$ cat src/rtl/serial_pattern_tx.sv
// serial_pattern_tx
// -----------------------------------------------------------------------------
// Parallel-to-serial pattern transmitter. A WIDTH-bit word is accepted over a
// valid/ready handshake and shifted out MSB-first on a_out, each bit held for
// HOLD_CYCLES clocks. A one-cycle done pulse follows the last bit.
//
// Optional feature (macro SERIAL_PARITY_BIT_EN): when defined, an even-parity
// bit (XOR of the captured data bits) is sent after the data bits, also for
// HOLD_CYCLES clocks. When undefined, no parity logic exists.
//
// Ports:
//   clk         system clock, rising-edge
//   reset_n     asynchronous active-low reset
//   load_valid  data_in is valid this cycle
//   load_ready  transmitter can accept a word (IDLE)
//   data_in     word to transmit
//   a_out       serial bit stream, MSB first (driven straight from a flop)
//   busy        word in flight (SEND or DONE)
//   done        one-cycle pulse after the last bit's hold period
//   zero_word   captured word was zero (valid while busy)
// -----------------------------------------------------------------------------
module serial_pattern_tx #(
    parameter int WIDTH       = 4,
    parameter int HOLD_CYCLES = 1
) (
    input  logic             clk,
    input  logic             reset_n,
    input  logic             load_valid,
    output logic             load_ready,
    input  logic [WIDTH-1:0] data_in,
    output logic             a_out,
    output logic             busy,
    output logic             done,
    output logic             zero_word
);

    // The parity bit, when enabled, rides as an extra LSB of the shift
    // register so the same MSB tap serves data and parity alike.
`ifdef SERIAL_PARITY_BIT_EN
    localparam int SW = WIDTH + 1;
`else
    localparam int SW = WIDTH;
`endif
    localparam int BW = $clog2(WIDTH + 1);

    localparam logic [BW-1:0] LAST_BIT  = BW'(SW - 1);
    localparam logic [7:0]    HOLD_LAST = 8'(HOLD_CYCLES - 1);

    typedef enum logic [1:0] {
        ST_IDLE,
        ST_SEND,
        ST_DONE
    } state_t;

    state_t          state_reg,    state_next;
    logic [SW-1:0]   shift_reg,    shift_next;
    logic [BW-1:0]   bit_cnt_reg,  bit_cnt_next;
    logic [7:0]      hold_cnt_reg, hold_cnt_next;
    logic            zero_reg,     zero_next;

    always_ff @(posedge clk or negedge reset_n) begin
        if (!reset_n) begin
            state_reg    <= ST_IDLE;
            shift_reg    <= '0;
            bit_cnt_reg  <= '0;
            hold_cnt_reg <= '0;
            zero_reg     <= 1'b0;
        end else begin
            state_reg    <= state_next;
            shift_reg    <= shift_next;
            bit_cnt_reg  <= bit_cnt_next;
            hold_cnt_reg <= hold_cnt_next;
            zero_reg     <= zero_next;
        end
    end

    always_comb begin
        state_next    = state_reg;
        shift_next    = shift_reg;
        bit_cnt_next  = bit_cnt_reg;
        hold_cnt_next = hold_cnt_reg;
        zero_next     = zero_reg;

        case (state_reg)
            ST_IDLE: begin
                if (load_valid) begin
`ifdef SERIAL_PARITY_BIT_EN
                    shift_next = {data_in, ^data_in};
`else
                    shift_next = data_in;
`endif
                    zero_next     = (data_in == '0);
                    bit_cnt_next  = '0;
                    hold_cnt_next = '0;
                    state_next    = ST_SEND;
                end
            end

            ST_SEND: begin
                if (hold_cnt_reg == HOLD_LAST) begin
                    hold_cnt_next = '0;
                    // Zero-fill: after the final shift the register is empty,
                    // which is what holds a_out low in DONE and IDLE.
                    shift_next    = {shift_reg[SW-2:0], 1'b0};
                    if (bit_cnt_reg == LAST_BIT) begin
                        state_next = ST_DONE;
                    end else begin
                        // Held at LAST_BIT on the final bit so it never wraps.
                        bit_cnt_next = bit_cnt_reg + 1'b1;
                    end
                end else begin
                    hold_cnt_next = hold_cnt_reg + 8'd1;
                end
            end

            ST_DONE: begin
                zero_next  = 1'b0;
                state_next = ST_IDLE;
            end

            default: begin
                state_next = ST_IDLE;
            end
        endcase
    end

    assign a_out      = shift_reg[SW-1];
    assign load_ready = (state_reg == ST_IDLE);
    assign busy       = (state_reg != ST_IDLE);
    assign done       = (state_reg == ST_DONE);
    assign zero_word  = zero_reg;

endmodule

$ cat config.mk
export PLATFORM = ihp-sg13g2
export DESIGN_NAME = serial_pattern_tx
export DESIGN_NICKNAME = d
export VERILOG_FILES = /design/src/rtl/serial_pattern_tx.sv
export SDC_FILE = /design/constraint.sdc
export NUM_CORES = 1
export LEC_CHECK = 0
export ABC_AREA = 1
export BUFFER_PORTS_ARGS = -buffer_cell sg13g2_buf_2
export CELL_PAD_IN_SITES_DETAIL_PLACEMENT = 1
export CELL_PAD_IN_SITES_GLOBAL_PLACEMENT = 1
export CORE_MARGIN = 35
export CORE_UTILIZATION = 40
export DETAILED_ROUTE_END_ITERATION = 8
export GPL_TIMING_DRIVEN = 1
export PLACE_DENSITY = 0.79
export RECOVER_POWER = 25
export SLEW_MARGIN = 0
export SYNTH_ARGS = -nofsm -noshare
export SYNTH_HDL_FRONTEND = slang
export SYNTH_SLANG_ARGS = --single-unit
$ cat constraint.sdc
create_clock -name clk -period 0.85 [get_ports clk]
set_input_delay 0.0425 -clock clk [delete_from_list [all_inputs] [get_ports clk]]
set_output_delay 0.0425 -clock clk [all_outputs]
set_load 0.03 [all_outputs]
* Yosys cells after proc, flatten, opt, wreduce, memory -nomap -nowiden *
Index checks and enable logic that the tools add are counted.

storage, ports and cells
  memory bits (read-only) = 0
  output and inout port bits = 5
  register bits = 18
  bits in latches = 0
  input port bits = 7
  bits in writable memories = 0
  logic and storage cells = 41
  memories = 0

operators by class
  order comparisons = 0
  div/mod/pow operators = 0
  reductions and logical operators = 11
  multipliers = 0
  bitwise gates (word level) = 0
  shift-type cells = 0
  add/subtract/negate cells = 2
  equal/unequal tests = 7
  multiplexer cells = 16

operators by type and width
  kind                                                 count
  2-to-1 mux 8 bit                                     2
  case mux 8 bit (2 select lines)                      1
  2-to-1 mux 3 bit                                     3
  adder 8 x 1 -> 8 bit, second input constant          1
  logical NOT 8 bit                                    1
  2-to-1 mux 4 bit                                     2
  != test 2 bit, second input constant                 4
  case mux 4 bit (2 select lines)                      1
  2-to-1 mux 2 bit                                     3
  case mux 3 bit (2 select lines)                      1
  AND reduction 3 bit                                  2
  nonzero test 2 bit                                   3
  logical NOT 4 bit                                    1
  case mux 2 bit (2 select lines)                      1
  AND reduction 2 bit                                  2
  AND reduction 4 bit                                  1
  adder 3 x 1 -> 3 bit, second input constant          1
  equality test 3 x 2 -> 1 bit, second input constant  1
  equality test 2 x 1 -> 1 bit, second input constant  1
  equality test 2 bit, second input constant           1
  logical NOT 2 bit                                    1
  case mux 1 bit (2 select lines)                      1
  2-to-1 mux 1 bit                                     1

* Depth between registers and ports, before layout *
Gate-level depths: netlist of the first run.

  depth in word-level cells = 4
  gate-level depth with buffers = 7
  gate-level depth less buffers = 7

* Worst setup path before layout of the first run *
Ideal clock, no wire load.

  path kind = reg2reg
  start point = register state_reg[0]
  end point = register hold_cnt_reg[2]
  cell stages (with the launch flop) = 7
  data required time = 729 ps
  path slack = -136 ps
  arrival time = 865 ps
  period minus slack after synthesis = 986 ps
  setup time = 121 ps
  path buffers = 0
  cell sequence = dfrbpq_1 > nor2_2 > inv_1 > nor2_1 > inv_1 > o21ai_1 > nor2_1

on the way
  longest elaborated chain between the ends = 3

RTL lines
  item                                                                  line  RTL
  from (decl)                                                           55    state_t state_reg, state_next;
  from (signal assigned)                                                69    state_reg <= state_next;
  logical NOT 2 bit *                                                   -
  named net load_ready                                                  29    output logic load_ready,
  != test 2 bit (no line) / nonzero test 2 bit (equally long branches)  -
  AND reduction 2 bit (no line)                                         -
  to (signal assigned)                                                  72    hold_cnt_reg <= hold_cnt_next;
  to (decl)                                                             58    logic [7:0] hold_cnt_reg, hold_cnt_next;

The timed path passes the listed nets; every way through them passes the cells marked *.
A chain may end at the register's enable or synchronous reset.

* Worst setup path in the final report of the first run *
  start point = register hold_cnt_reg[1]
  end point = register bit_cnt_reg[1]

on the way
  longest elaborated chain between the ends = 3

RTL lines
  item                           line  RTL
  logical NOT 8 bit              100   if (hold_cnt_reg == HOLD_LAST) begin
  != test 2 bit (no line)        -
  AND reduction 4 bit (no line)  -
  to (signal assigned)           71    bit_cnt_reg <= bit_cnt_next;
  to (decl)                      57    logic [BW-1:0] bit_cnt_reg, bit_cnt_next;

No other way between the ends.

==> impl_summary.txt, run 1 <==
----------------------------------------------------
[Run status]
  Status ... complete, but fails checks
  Violated checks ... negative setup slack

[Synth]
  Mapped Cells ... 116
  Syn Std Cell Area ... 1730 um^2
  Synthesized netlist net count ... 123
  Number of warnings reported in the yosys synthesis log ... 1
  Area share of and/or/nand/nor cells after synthesis ... 29.2%
  Mean instance size in the synthesized netlist ... 14.9 um^2
  Post-synthesis xor/xnor area fraction ... 0%
  Compound-gate portion of the synthesized area ... 11.7%
  Multiplexer share of the synthesized area ... 0%
  Total of flip-flops plus latches after synthesis ... 18
  Combinational family with the most area after synthesis ... simple AND/OR/NAND/NOR gates
  Number of different library cells in the post-synthesis netlist ... 21
  Post-synthesis sequential area ratio ... 51.1%

[Run]
  Max-cap violations ... 0

[STA]
  Number of pins with negative max-slew slack in the final report ... 0
  Final setup slack of the worst path ... -0.0685 ns
  Final Hold Violating Endpoints ... 0
  Finish-stage setup viols ... 13
  Final worst path period need ... 0.918 ns
  Layout Skew ... 0.00571 ns
  Post-route fraction of the period consumed by the critical path ... 108%
  Smallest hold slack ... 0.0405 ns
  Unrepaired setup endpoints after global routing ... true
  Transition at the pin with the smallest max-transition slack ... 0.238 ns
  Max-fanout violation count ... 0
  Max Clk Rate ... 1.09 GHz
  Tightest slew margin relative to the limit ... 90.5%

[Layout]
  Non-filler cells, final ... 165
  Antenna diode count ... 0
  Fill cell count ... 292
  Share of layout cells above drive strength 1 ... 29.7%
  Layout overhead on the synthesized area ... 26.2%
  Layout net count ... 172
  Flip-flop count of the largest register after layout ... 8

[Route]
  Final antenna-violating net count ... 0
  DRC violation total after the first TritonRoute iteration ... 60
  1st-pass router iterations ... 4
  Post-DR wirelength/cell ... 23.0 um
  Vias ... 911
  Total Routed Length ... 3.79 mm
  Via/cell ratio ... 5.52
  Remaining design rule violation count ... 0

[Placement]
  Cell count after placement ... 151
  Count of port buffers added during placement ... 11
  HPWL reported at the end of detailed placement ... 2.91 mm
  Routability congestion estimate ... 0.514

[CTS]
  Later-pin clock latency in the skew report ... 0.19 ns
  Number of buffers inserted by hold repair at cts ... 0
  Num Clock Sinks ... 18
  Max Root-Sink Buffers ... 2
  Master cell of the clock root buffer ... sg13g2_buf_2
  Clock tree from TritonCTS ... built
  Clock input transition at the sequential cells of the worst setup and hold paths ... 0.06 ns
  Clock buffer count from CTS ... 5
  CTS H-tree lvls ... 2

[Floorplanning]
  Initial Utilization ... 43.7%
  Core Region ... 3950 um^2
  I/O pins ... 12
  Cell row count ... 16
  Chip Width ... 136 um
  Area enclosed by the die boundary ... 18,400 um^2
  Floorplan die height ... 136 um
  Well-Tap Cells ... 0

[Min path]
  Hold-critical path depth ... 3
  Hold Path Class ... in -> reg

[Power and ir drop]
  Leakage component of the power ... 103 nW
  Pwr Density ... 1560 nW/um^2
  Peak supply drop ... 11.4 mV

[Global routing]
  Via count of the first global-routing pass ... 928
  First-pass GRT wire length ... 6.06 mm
  Overall overflow remaining after global route ... 0
  Maximum number of pins on one net before global-route repair ... 9
  Number of antenna violations at the first check in global routing ... 0
  Combined global-route utilization of all metal layers ... 2.94%

[Critical path]
  Critical Path Stages ... 7
  Family with the most delay on the worst path ... simple AND/OR/NAND/NOR gates
  Worst endpoint data arrival time ... 1.00 ns
  R2R cell count ... 7
  Critical setup path kind ... reg -> reg
  Endpoint required time on the critical path ... 0.93 ns
  Crit-path max FO ... 4
  Cell-by-cell listing of the critical path ... nor2_2, nand2_2, or2_1, a21oi_2, buf_2, nand3_1, nand2_1
  CP startpoint kind ... flip-flop
  CP endpoint kind ... flip-flop
  Slowest cell on the critical path ... sg13g2_dfrbpq_2
  Buffer and inverter count on the worst path ... 1
  CP max stage delay ... 0.21 ns

----------------------------------------------------
==> cells in the final DEF (no fill, tap or decap), drive strengths merged <==
cell,netlist,final
a21o,1,1
a21oi,8,8
a221oi,1,1
and3,1,1
buf,2,49
dfrbpq,18,18
inv,16,18
nand2,23,23
nand2b,2,2
nand3,8,8
nand3b,1,1
nand4,1,1
nor2,17,17
nor3,5,5
o21ai,10,10
or2,1,1
or4,1,1
==> final cells by class <==
cell class / count / area, um^2 / area share [%]
repair buffers: 44 / 381 / 17.5
multi-input cells: 80 / 746 / 34.2
flip-flops and latches: 18 / 891 / 40.9
clock inverters: 2 / 10.9 / 0.500
clock buffers: 5 / 45.4 / 2.08
inverters: 16 / 103 / 4.75
==> synthesized netlist by cell type <==
cell              n  share of area, %
sg13g2_a21o_1     1              0.74
sg13g2_a21oi_1    6               3.2
sg13g2_a21oi_2    2               1.7
sg13g2_a221oi_1   1              0.84
sg13g2_and3_1     1              0.74
sg13g2_buf_8      2               2.7
sg13g2_dfrbpq_1  18                51
sg13g2_inv_1     14               4.4
sg13g2_inv_2      2              0.84
sg13g2_nand2_1   23               9.7
sg13g2_nand2b_1   2               1.1
sg13g2_nand3_1    8               4.2
sg13g2_nand3b_1   1              0.74
sg13g2_nand4_1    1              0.63
sg13g2_nor2_1    14               5.9
sg13g2_nor2_2     3               1.9
sg13g2_nor3_1     4               2.1
sg13g2_nor3_2     1              0.95
sg13g2_o21ai_1   10               5.3
sg13g2_or2_1      1              0.53
sg13g2_or4_1      1              0.84
==> worst reg2reg max path, stage delays in order, from the launching register on <==
cell             delay [ns]
sg13g2_dfrbpq_2        0.21
sg13g2_nor2_2          0.07
sg13g2_nand2_2         0.05
sg13g2_or2_1           0.12
sg13g2_a21oi_2         0.13
sg13g2_buf_2           0.11
sg13g2_nand3_1         0.07
sg13g2_nand2_1         0.04
==> routing by layer <==
layer / wire length, um / GRT usage (%) / vias to the layer above
Metal1: - / - / 491
Metal2: 2180 / 7.35 / 412
Metal3: 1600 / 4.69 / 8
Metal4: 17 / 0 / 0
Metal5: 0 / 0 / -
==> report_power, final <==
part / switching, mW / internal (mW) / total [mW]
Combinational: 0.843 / 0.622 / 1.47
Sequential: 0.114 / 1.49 / 1.61
Clock: 0.195 / 0.124 / 0.320
==> final timing paths <==
path                                         to            start  slack, ns
worst max-delay path             bit_cnt_reg[1]  hold_cnt_reg[1]      -0.07
worst min-delay path               shift_reg[0]       data_in[0]       0.04
worst max register to register   bit_cnt_reg[1]  hold_cnt_reg[1]      -0.07
worst min register to register   bit_cnt_reg[2]   bit_cnt_reg[2]       0.30
max in group asynchronous       hold_cnt_reg[0]          reset_n       0.43
min in group asynchronous          shift_reg[2]          reset_n       0.11
==> timing repair <==
action                                  CTS  global route
gates resized for setup                  16             6
pin swaps                                 7             6
endpoints found under the setup margin   15            16
setup buffers                             4             4
gates cloned                              0             0
hold endpoints to repair                  0             0
==> through the flow <==
stage	TNS [ns]	instance area (um^2)	power (mW)	util [%]	setup slack, ns
after detailed placement	-0.413	2000	2.90	50.6	-0.0731
after CTS	-0.400	2140	3.36	54.3	-0.0637
after global routing	-1.52	2180	3.60	55.1	-0.150
after global placement	-0.103	2000	2.83	50.6	-0.0226
final	-0.500	2180	3.39	55.1	-0.0685
after floorplan	0	1730	2.45	-	0.0132
==> kinds of logic after synthesis <==
kind of cell,count (synthesis)
AND/OR/NAND/NOR,60
buffers and inverters,18
flip-flops,18
AO/OA/AOI/OAI,20
No activity file was read; power rests on OpenSTA's default activity.
==> run 2: changes to the inputs <==
--- a/config.mk
+++ b/config.mk
@@ -7,12 +7,13 @@
 export LEC_CHECK = 0
 export ABC_AREA = 1
 export BUFFER_PORTS_ARGS = -buffer_cell sg13g2_buf_2
-export CELL_PAD_IN_SITES_DETAIL_PLACEMENT = 1
+export CELL_PAD_IN_SITES_DETAIL_PLACEMENT = 0
 export CELL_PAD_IN_SITES_GLOBAL_PLACEMENT = 1
 export CORE_MARGIN = 35
 export CORE_UTILIZATION = 40
 export DETAILED_ROUTE_END_ITERATION = 8
 export GPL_TIMING_DRIVEN = 1
+export HOLD_SLACK_MARGIN = 0.06
 export PLACE_DENSITY = 0.79
 export RECOVER_POWER = 25
 export SLEW_MARGIN = 0
==> run 2 against run 1 <==
Net effect:
- the flow still finishes with violations (negative setup slack)
- fmax increased by 4.1%
- clock power down 3%
- non-clock buffer count up 1
- flip-flop and latch count unchanged
- sequential power about the same
- critical endpoint is now bit_cnt_reg[0]
- largest power group unchanged
- highest routed layer unchanged
==> impl_summary.txt, run 2 (synthesis gave the netlist of run 1 again) <==
----------------------------------------------------
[CTS]
  Clock tree from TritonCTS ... built
  Later-pin clock latency in the skew report ... 0.20 ns
  CTS H-tree lvls ... 2
  Clock buffer count from CTS ... 5
  Num Clock Sinks ... 18
  Clock input transition at the sequential cells of the worst setup and hold paths ... 0.05 ns
  Master cell of the clock root buffer ... sg13g2_buf_2
  Max Root-Sink Buffers ... 2

[Route]
  Total Metal3 wirelength after detailed routing ... 1.51 mm
  Total length of routed Metal4 wires ... 48 um
  Via/cell ratio ... 5.41
  Remaining design rule violation count ... 0
  Final antenna-violating net count ... 0
  1st-pass router iterations ... 4
  DRT Metal2 WL ... 1.72 mm
  DRC violation total after the first TritonRoute iteration ... 20
  Post-DR wirelength/cell ... 19.7 um
  Top routing layer in use ... Metal4
  Total Routed Length ... 3.28 mm
  Vias ... 898

[Critical path]
  Source of the worst register-to-register timing path ... hold_cnt_reg[0]
  Critical setup path kind ... reg -> reg
  CP endpoint kind ... flip-flop
  Crit path from ... hold_cnt_reg[0]
  Endpoint required time on the critical path ... 0.93 ns
  CP startpoint kind ... flip-flop
  Crit-path max FO ... 4
  R2R cell count ... 7
  Worst endpoint data arrival time ... 0.96 ns

[STA]
  Unrepaired setup endpoints after global routing ... true
  Finish-stage setup viols ... 6
  Max Clk Rate ... 1.13 GHz
  Post-route fraction of the period consumed by the critical path ... 104%
  Smallest hold slack ... 0.0798 ns
  Final TNS setup ... -0.135 ns
  Layout Skew ... 0.00804 ns
  Final Hold Violating Endpoints ... 0
  Final worst path period need ... 0.883 ns
  Final setup slack of the worst path ... -0.0325 ns
  Number of pins with negative max-slew slack in the final report ... 0
  Max-fanout violation count ... 0
  Tightest slew margin relative to the limit ... 90.5%
  Transition at the pin with the smallest max-transition slack ... 0.239 ns

[Global routing]
  First-pass GRT wire length ... 5.04 mm
  Number of antenna violations at the first check in global routing ... 0
  Overall overflow remaining after global route ... 0
  Via count of the first global-routing pass ... 874
  Combined global-route utilization of all metal layers ... 2.52%
  Maximum number of pins on one net before global-route repair ... 9

[Placement]
  Post-placement cell area ... 2000 um^2
  Count of port buffers added during placement ... 11
  HPWL reported at the end of detailed placement ... 2.50 mm
  Routability congestion estimate ... 0.514
  Worst setup slack before clock tree synthesis ... -0.0527 ns
  Cell count after placement ... 151

[Layout]
  Multi-input gate area in the final layout ... 753 um^2
  Most frequent standard cell in the layout excluding fill and tap cells ... sg13g2_buf_1
  Share of layout cells above drive strength 1 ... 30.7%
  Non-filler cells, final ... 166
  Layout net count ... 173
  Reg area ... 891 um^2
  Antenna diode count ... 0
  Final instance area ... 2210 um^2
  Flip-flop count of the largest register after layout ... 8
  Core Util, Final ... 55.9%
  Fill cell count ... 231
  Layout overhead on the synthesized area ... 28.0%
  Commonest cells after routing, fill and taps aside ... sg13g2_buf_1 (25), sg13g2_nand2_1 (22), sg13g2_buf_2 (21), sg13g2_dfrbpq_1 (13), sg13g2_inv_1 (12)

[Power and ir drop]
  Switching portion of total power ... 33.4%
  Combinational share of power ... 43.2%
  Total design power ... 3.35 mW
  Switching pwr ... 1.12 mW
  Clock share of power ... 9.3%
  Sequential Power Share ... 47.5%
  Internal Pwr Total ... 2.23 mW
  Peak supply drop ... 44.3 mV
  Pwr Density ... 1520 nW/um^2
  Leakage component of the power ... 118 nW

[Floorplanning]
  Initial Utilization ... 43.7%
  I/O pins ... 12
  Area enclosed by the die boundary ... 18,400 um^2
  Core Region ... 3950 um^2
  Cell row count ... 16
  Well-Tap Cells ... 0
  Chip Width ... 136 um
  Floorplan die height ... 136 um

[Min path]
  Hold-critical path depth ... 3
  Worst min-delay path startpoint ... data_in[3]
  Hold Path Class ... in -> reg

[Run status]
  Status ... complete, but fails checks
  Violated checks ... negative setup slack

[Run]
  Max-cap violations ... 0

----------------------------------------------------
## run 2: worst max-delay path, stage by stage, from the launching register on
cell             delay (ns)
sg13g2_dfrbpq_2        0.20
sg13g2_nor2_2          0.07
sg13g2_nand2_1         0.05
sg13g2_or2_1           0.12
sg13g2_a21oi_2         0.12
sg13g2_buf_2           0.11
sg13g2_nand3_1         0.06
sg13g2_nand2_1         0.04
## run 2: power groups by stage
stage / Sequential, mW / Combinational, mW / Clock, mW
after floorplan: 1.61 / 0.836 / 0
after global placement: 1.59 / 1.23 / 0
after detailed placement: 1.59 / 1.26 / 0
after CTS: 1.59 / 1.42 / 0.320
after global routing: 1.61 / 1.58 / 0.350
final: 1.59 / 1.45 / 0.312
## run 2: final timing paths
check | to | slack, ns
worst min-delay path | zero_word | 0.08
worst max-delay path | bit_cnt_reg[0] | -0.03
worst min register to register | bit_cnt_reg[2] | 0.29
min in group asynchronous | shift_reg[0] | 0.46
max in group asynchronous | state_reg[0] | 0.07
worst max register to register | bit_cnt_reg[0] | -0.03
## run 2: timing repair
action / in CTS / in global routing
hold buffers: 2 / 0
endpoints found under the hold margin: 4 / 0
cloned: 0 / 0
endpoints found under the setup margin: 10 / 16
setup buffers: 5 / 1
pin swaps: 9 / 11
gates resized for setup: 13 / 12
## run 2: routing by layer
layer,vias to the layer above,track usage [%]
Metal5,-,0
Metal4,0,0
Metal3,18,4.43
Metal2,388,5.76
Metal1,492,-
## run 2: cell type report
type                       instances  area share, %
sequential                        18           40.3
clock inverter                     2          0.493
inverter                          16           4.60
timing repair buffer              45           18.4
multi-input combinational         80           34.1
clock buffer                       5           2.05
==> run 3: changes to the inputs <==
==> constraint.sdc (replaced) <==
create_clock -name clk -period 0.85 [get_ports clk]
set_input_delay 0.1275 -clock clk [delete_from_list [all_inputs] [get_ports clk]]
set_output_delay 0.1275 -clock clk [all_outputs]
set_load 0.03 [all_outputs]
==> run 3 against run 2 <==
Net effect:
- the flow still finishes with violations (negative setup slack)
- final cell count is 1.2% higher
- die area stayed put
- register-to-register slack hardly changed
- count of clock-buffer cells in the layout stayed put
- critical path depth stayed put
- critical path type unchanged
- highest routed layer unchanged
==> impl_summary.txt, run 3 (synthesis gave the netlist of run 1 again) <==
----------------------------------------------------
[Floorplanning]
  Core Region ... 3950 um^2
  Area enclosed by the die boundary ... 18,400 um^2
  Chip Width ... 136 um
  Cell row count ... 16
  Initial Utilization ... 43.7%
  Well-Tap Cells ... 0
  Floorplan die height ... 136 um
  I/O pins ... 12

[CTS]
  Clock input transition at the sequential cells of the worst setup and hold paths ... 0.06 ns
  Num Clock Sinks ... 18
  CTS H-tree lvls ... 2
  Master cell of the clock root buffer ... sg13g2_buf_2
  Number of buffers inserted by hold repair at cts ... 0
  Max Root-Sink Buffers ... 2
  Clock buffer count from CTS ... 5
  Clock tree from TritonCTS ... built
  Later-pin clock latency in the skew report ... 0.18 ns

[Critical path]
  Worst endpoint data arrival time ... 0.97 ns
  Crit-path max FO ... 4
  Source of the worst register-to-register timing path ... hold_cnt_reg[1]
  Endpoint required time on the critical path ... 0.92 ns
  CP endpoint kind ... flip-flop
  Crit path from ... hold_cnt_reg[1]
  CP startpoint kind ... flip-flop
  Critical setup path kind ... reg -> reg

[Route]
  Top routing layer in use ... Metal4
  Via/cell ratio ... 5.37
  Total length of routed Metal4 wires ... 47 um
  Vias ... 902
  DRT Metal2 WL ... 1.79 mm
  Final antenna-violating net count ... 0
  Remaining design rule violation count ... 0
  Total Routed Length ... 3.36 mm
  DRC violation total after the first TritonRoute iteration ... 46
  Total Metal3 wirelength after detailed routing ... 1.53 mm
  1st-pass router iterations ... 4
  Post-DR wirelength/cell ... 20.0 um

[STA]
  Final Hold Violating Endpoints ... 0
  Unrepaired setup endpoints after global routing ... true
  Finish-stage setup viols ... 12
  Final setup slack of the worst path ... -0.0456 ns
  Tightest slew margin relative to the limit ... 91.6%
  Final worst path period need ... 0.896 ns
  Max Clk Rate ... 1.12 GHz
  Max-fanout violation count ... 0
  Layout Skew ... 0.00392 ns
  Transition at the pin with the smallest max-transition slack ... 0.212 ns
  Final TNS setup ... -0.337 ns
  Post-route fraction of the period consumed by the critical path ... 105%
  Number of pins with negative max-slew slack in the final report ... 0

[Placement]
  Cell count after placement ... 154
  Count of port buffers added during placement ... 11
  HPWL reported at the end of detailed placement ... 2.57 mm
  Worst setup slack before clock tree synthesis ... -0.0370 ns
  Routability congestion estimate ... 0.514
  Post-placement cell area ... 2020 um^2

[Global routing]
  First-pass GRT wire length ... 5.28 mm
  Combined global-route utilization of all metal layers ... 2.60%
  Overall overflow remaining after global route ... 0
  Number of antenna violations at the first check in global routing ... 0
  Maximum number of pins on one net before global-route repair ... 9
  Via count of the first global-routing pass ... 905

[Layout]
  Share of layout cells above drive strength 1 ... 28.6%
  Fill cell count ... 238
  Most frequent standard cell in the layout excluding fill and tap cells ... sg13g2_buf_1
  Reg area ... 891 um^2
  Layout overhead on the synthesized area ... 29.1%
  Flip-flop count of the largest register after layout ... 8
  Commonest cells after routing, fill and taps aside ... sg13g2_buf_1 (31), sg13g2_nand2_1 (22), sg13g2_buf_2 (17), sg13g2_dfrbpq_1 (13), sg13g2_inv_1 (12)
  Non-filler cells, final ... 168
  Multi-input gate area in the final layout ... 753 um^2
  Final instance area ... 2230 um^2
  Antenna diode count ... 0
  Layout net count ... 175

[Run]
  Max-cap violations ... 0

[Min path]
  Hold Path Class ... in -> reg
  Worst min-delay path startpoint ... data_in[0]

[Power and ir drop]
  Leakage component of the power ... 117 nW
  Pwr Density ... 1540 nW/um^2
  Peak supply drop ... 8.93 mV

[Run status]
  Status ... complete, but fails checks
  Violated checks ... negative setup slack

----------------------------------------------------
[run 3: critical path, stage by stage, from the launching register on]
cell	delay [ns]
sg13g2_dfrbpq_2	0.21
sg13g2_nor2_2	0.07
sg13g2_nand2_1	0.05
sg13g2_or2_1	0.13
sg13g2_a21oi_2	0.11
sg13g2_buf_1	0.11
sg13g2_nand3_1	0.07
sg13g2_nand2_1	0.04
[run 3: per-stage QoR]
stage	total power [mW]	util [%]	hold slack [ns]
after floorplan	2.45	-	0.225
after global placement	2.85	51.1	0.272
after detailed placement	2.88	51.1	0.282
after CTS	3.38	55.2	0.111
after global routing	3.65	56.4	0.109
final	3.43	56.4	0.117
[run 3: timing repair]
| action | in CTS | in global routing |
|---|---|---|
| endpoints found under the setup margin | 15 | 21 |
| gates resized for setup | 19 | 7 |
| setup buffers | 4 | 4 |
| pin swaps | 7 | 4 |
[run 3: final cells by class]
type	instances	share of cell area [%]
Multi-Input combinational cell	80	33.8
Clock buffer	5	2.04
Clock inverter	2	0.489
Inverter	16	4.89
Sequential cell	18	40.0
Timing Repair Buffer	47	18.8
[run 3: power breakdown]
group / total (mW) / internal, mW / switching, mW
sequential: 1.61 / 1.49 / 0.119
clock: 0.306 / 0.124 / 0.182
combinational: 1.51 / 0.685 / 0.830
total: 3.43 / 2.30 / 1.13
[run 3: worst paths after layout]
kind,endpoint,depth (start not counted),slack [ns]
min in group asynchronous,shift_reg[0],1,0.19
max in group asynchronous,bit_cnt_reg[2],2,0.38
setup / recovery,bit_cnt_reg[0],7,-0.05
hold reg to reg,bit_cnt_reg[2],2,0.30
hold / removal,shift_reg[0],3,0.12
setup reg to reg,bit_cnt_reg[0],7,-0.05
[run 3: layer usage]
metal	global-route usage [%]	up-vias
Metal5	0	-
Metal4	0	0
Metal2	5.88	401
Metal1	-	491
Metal3	4.65	10
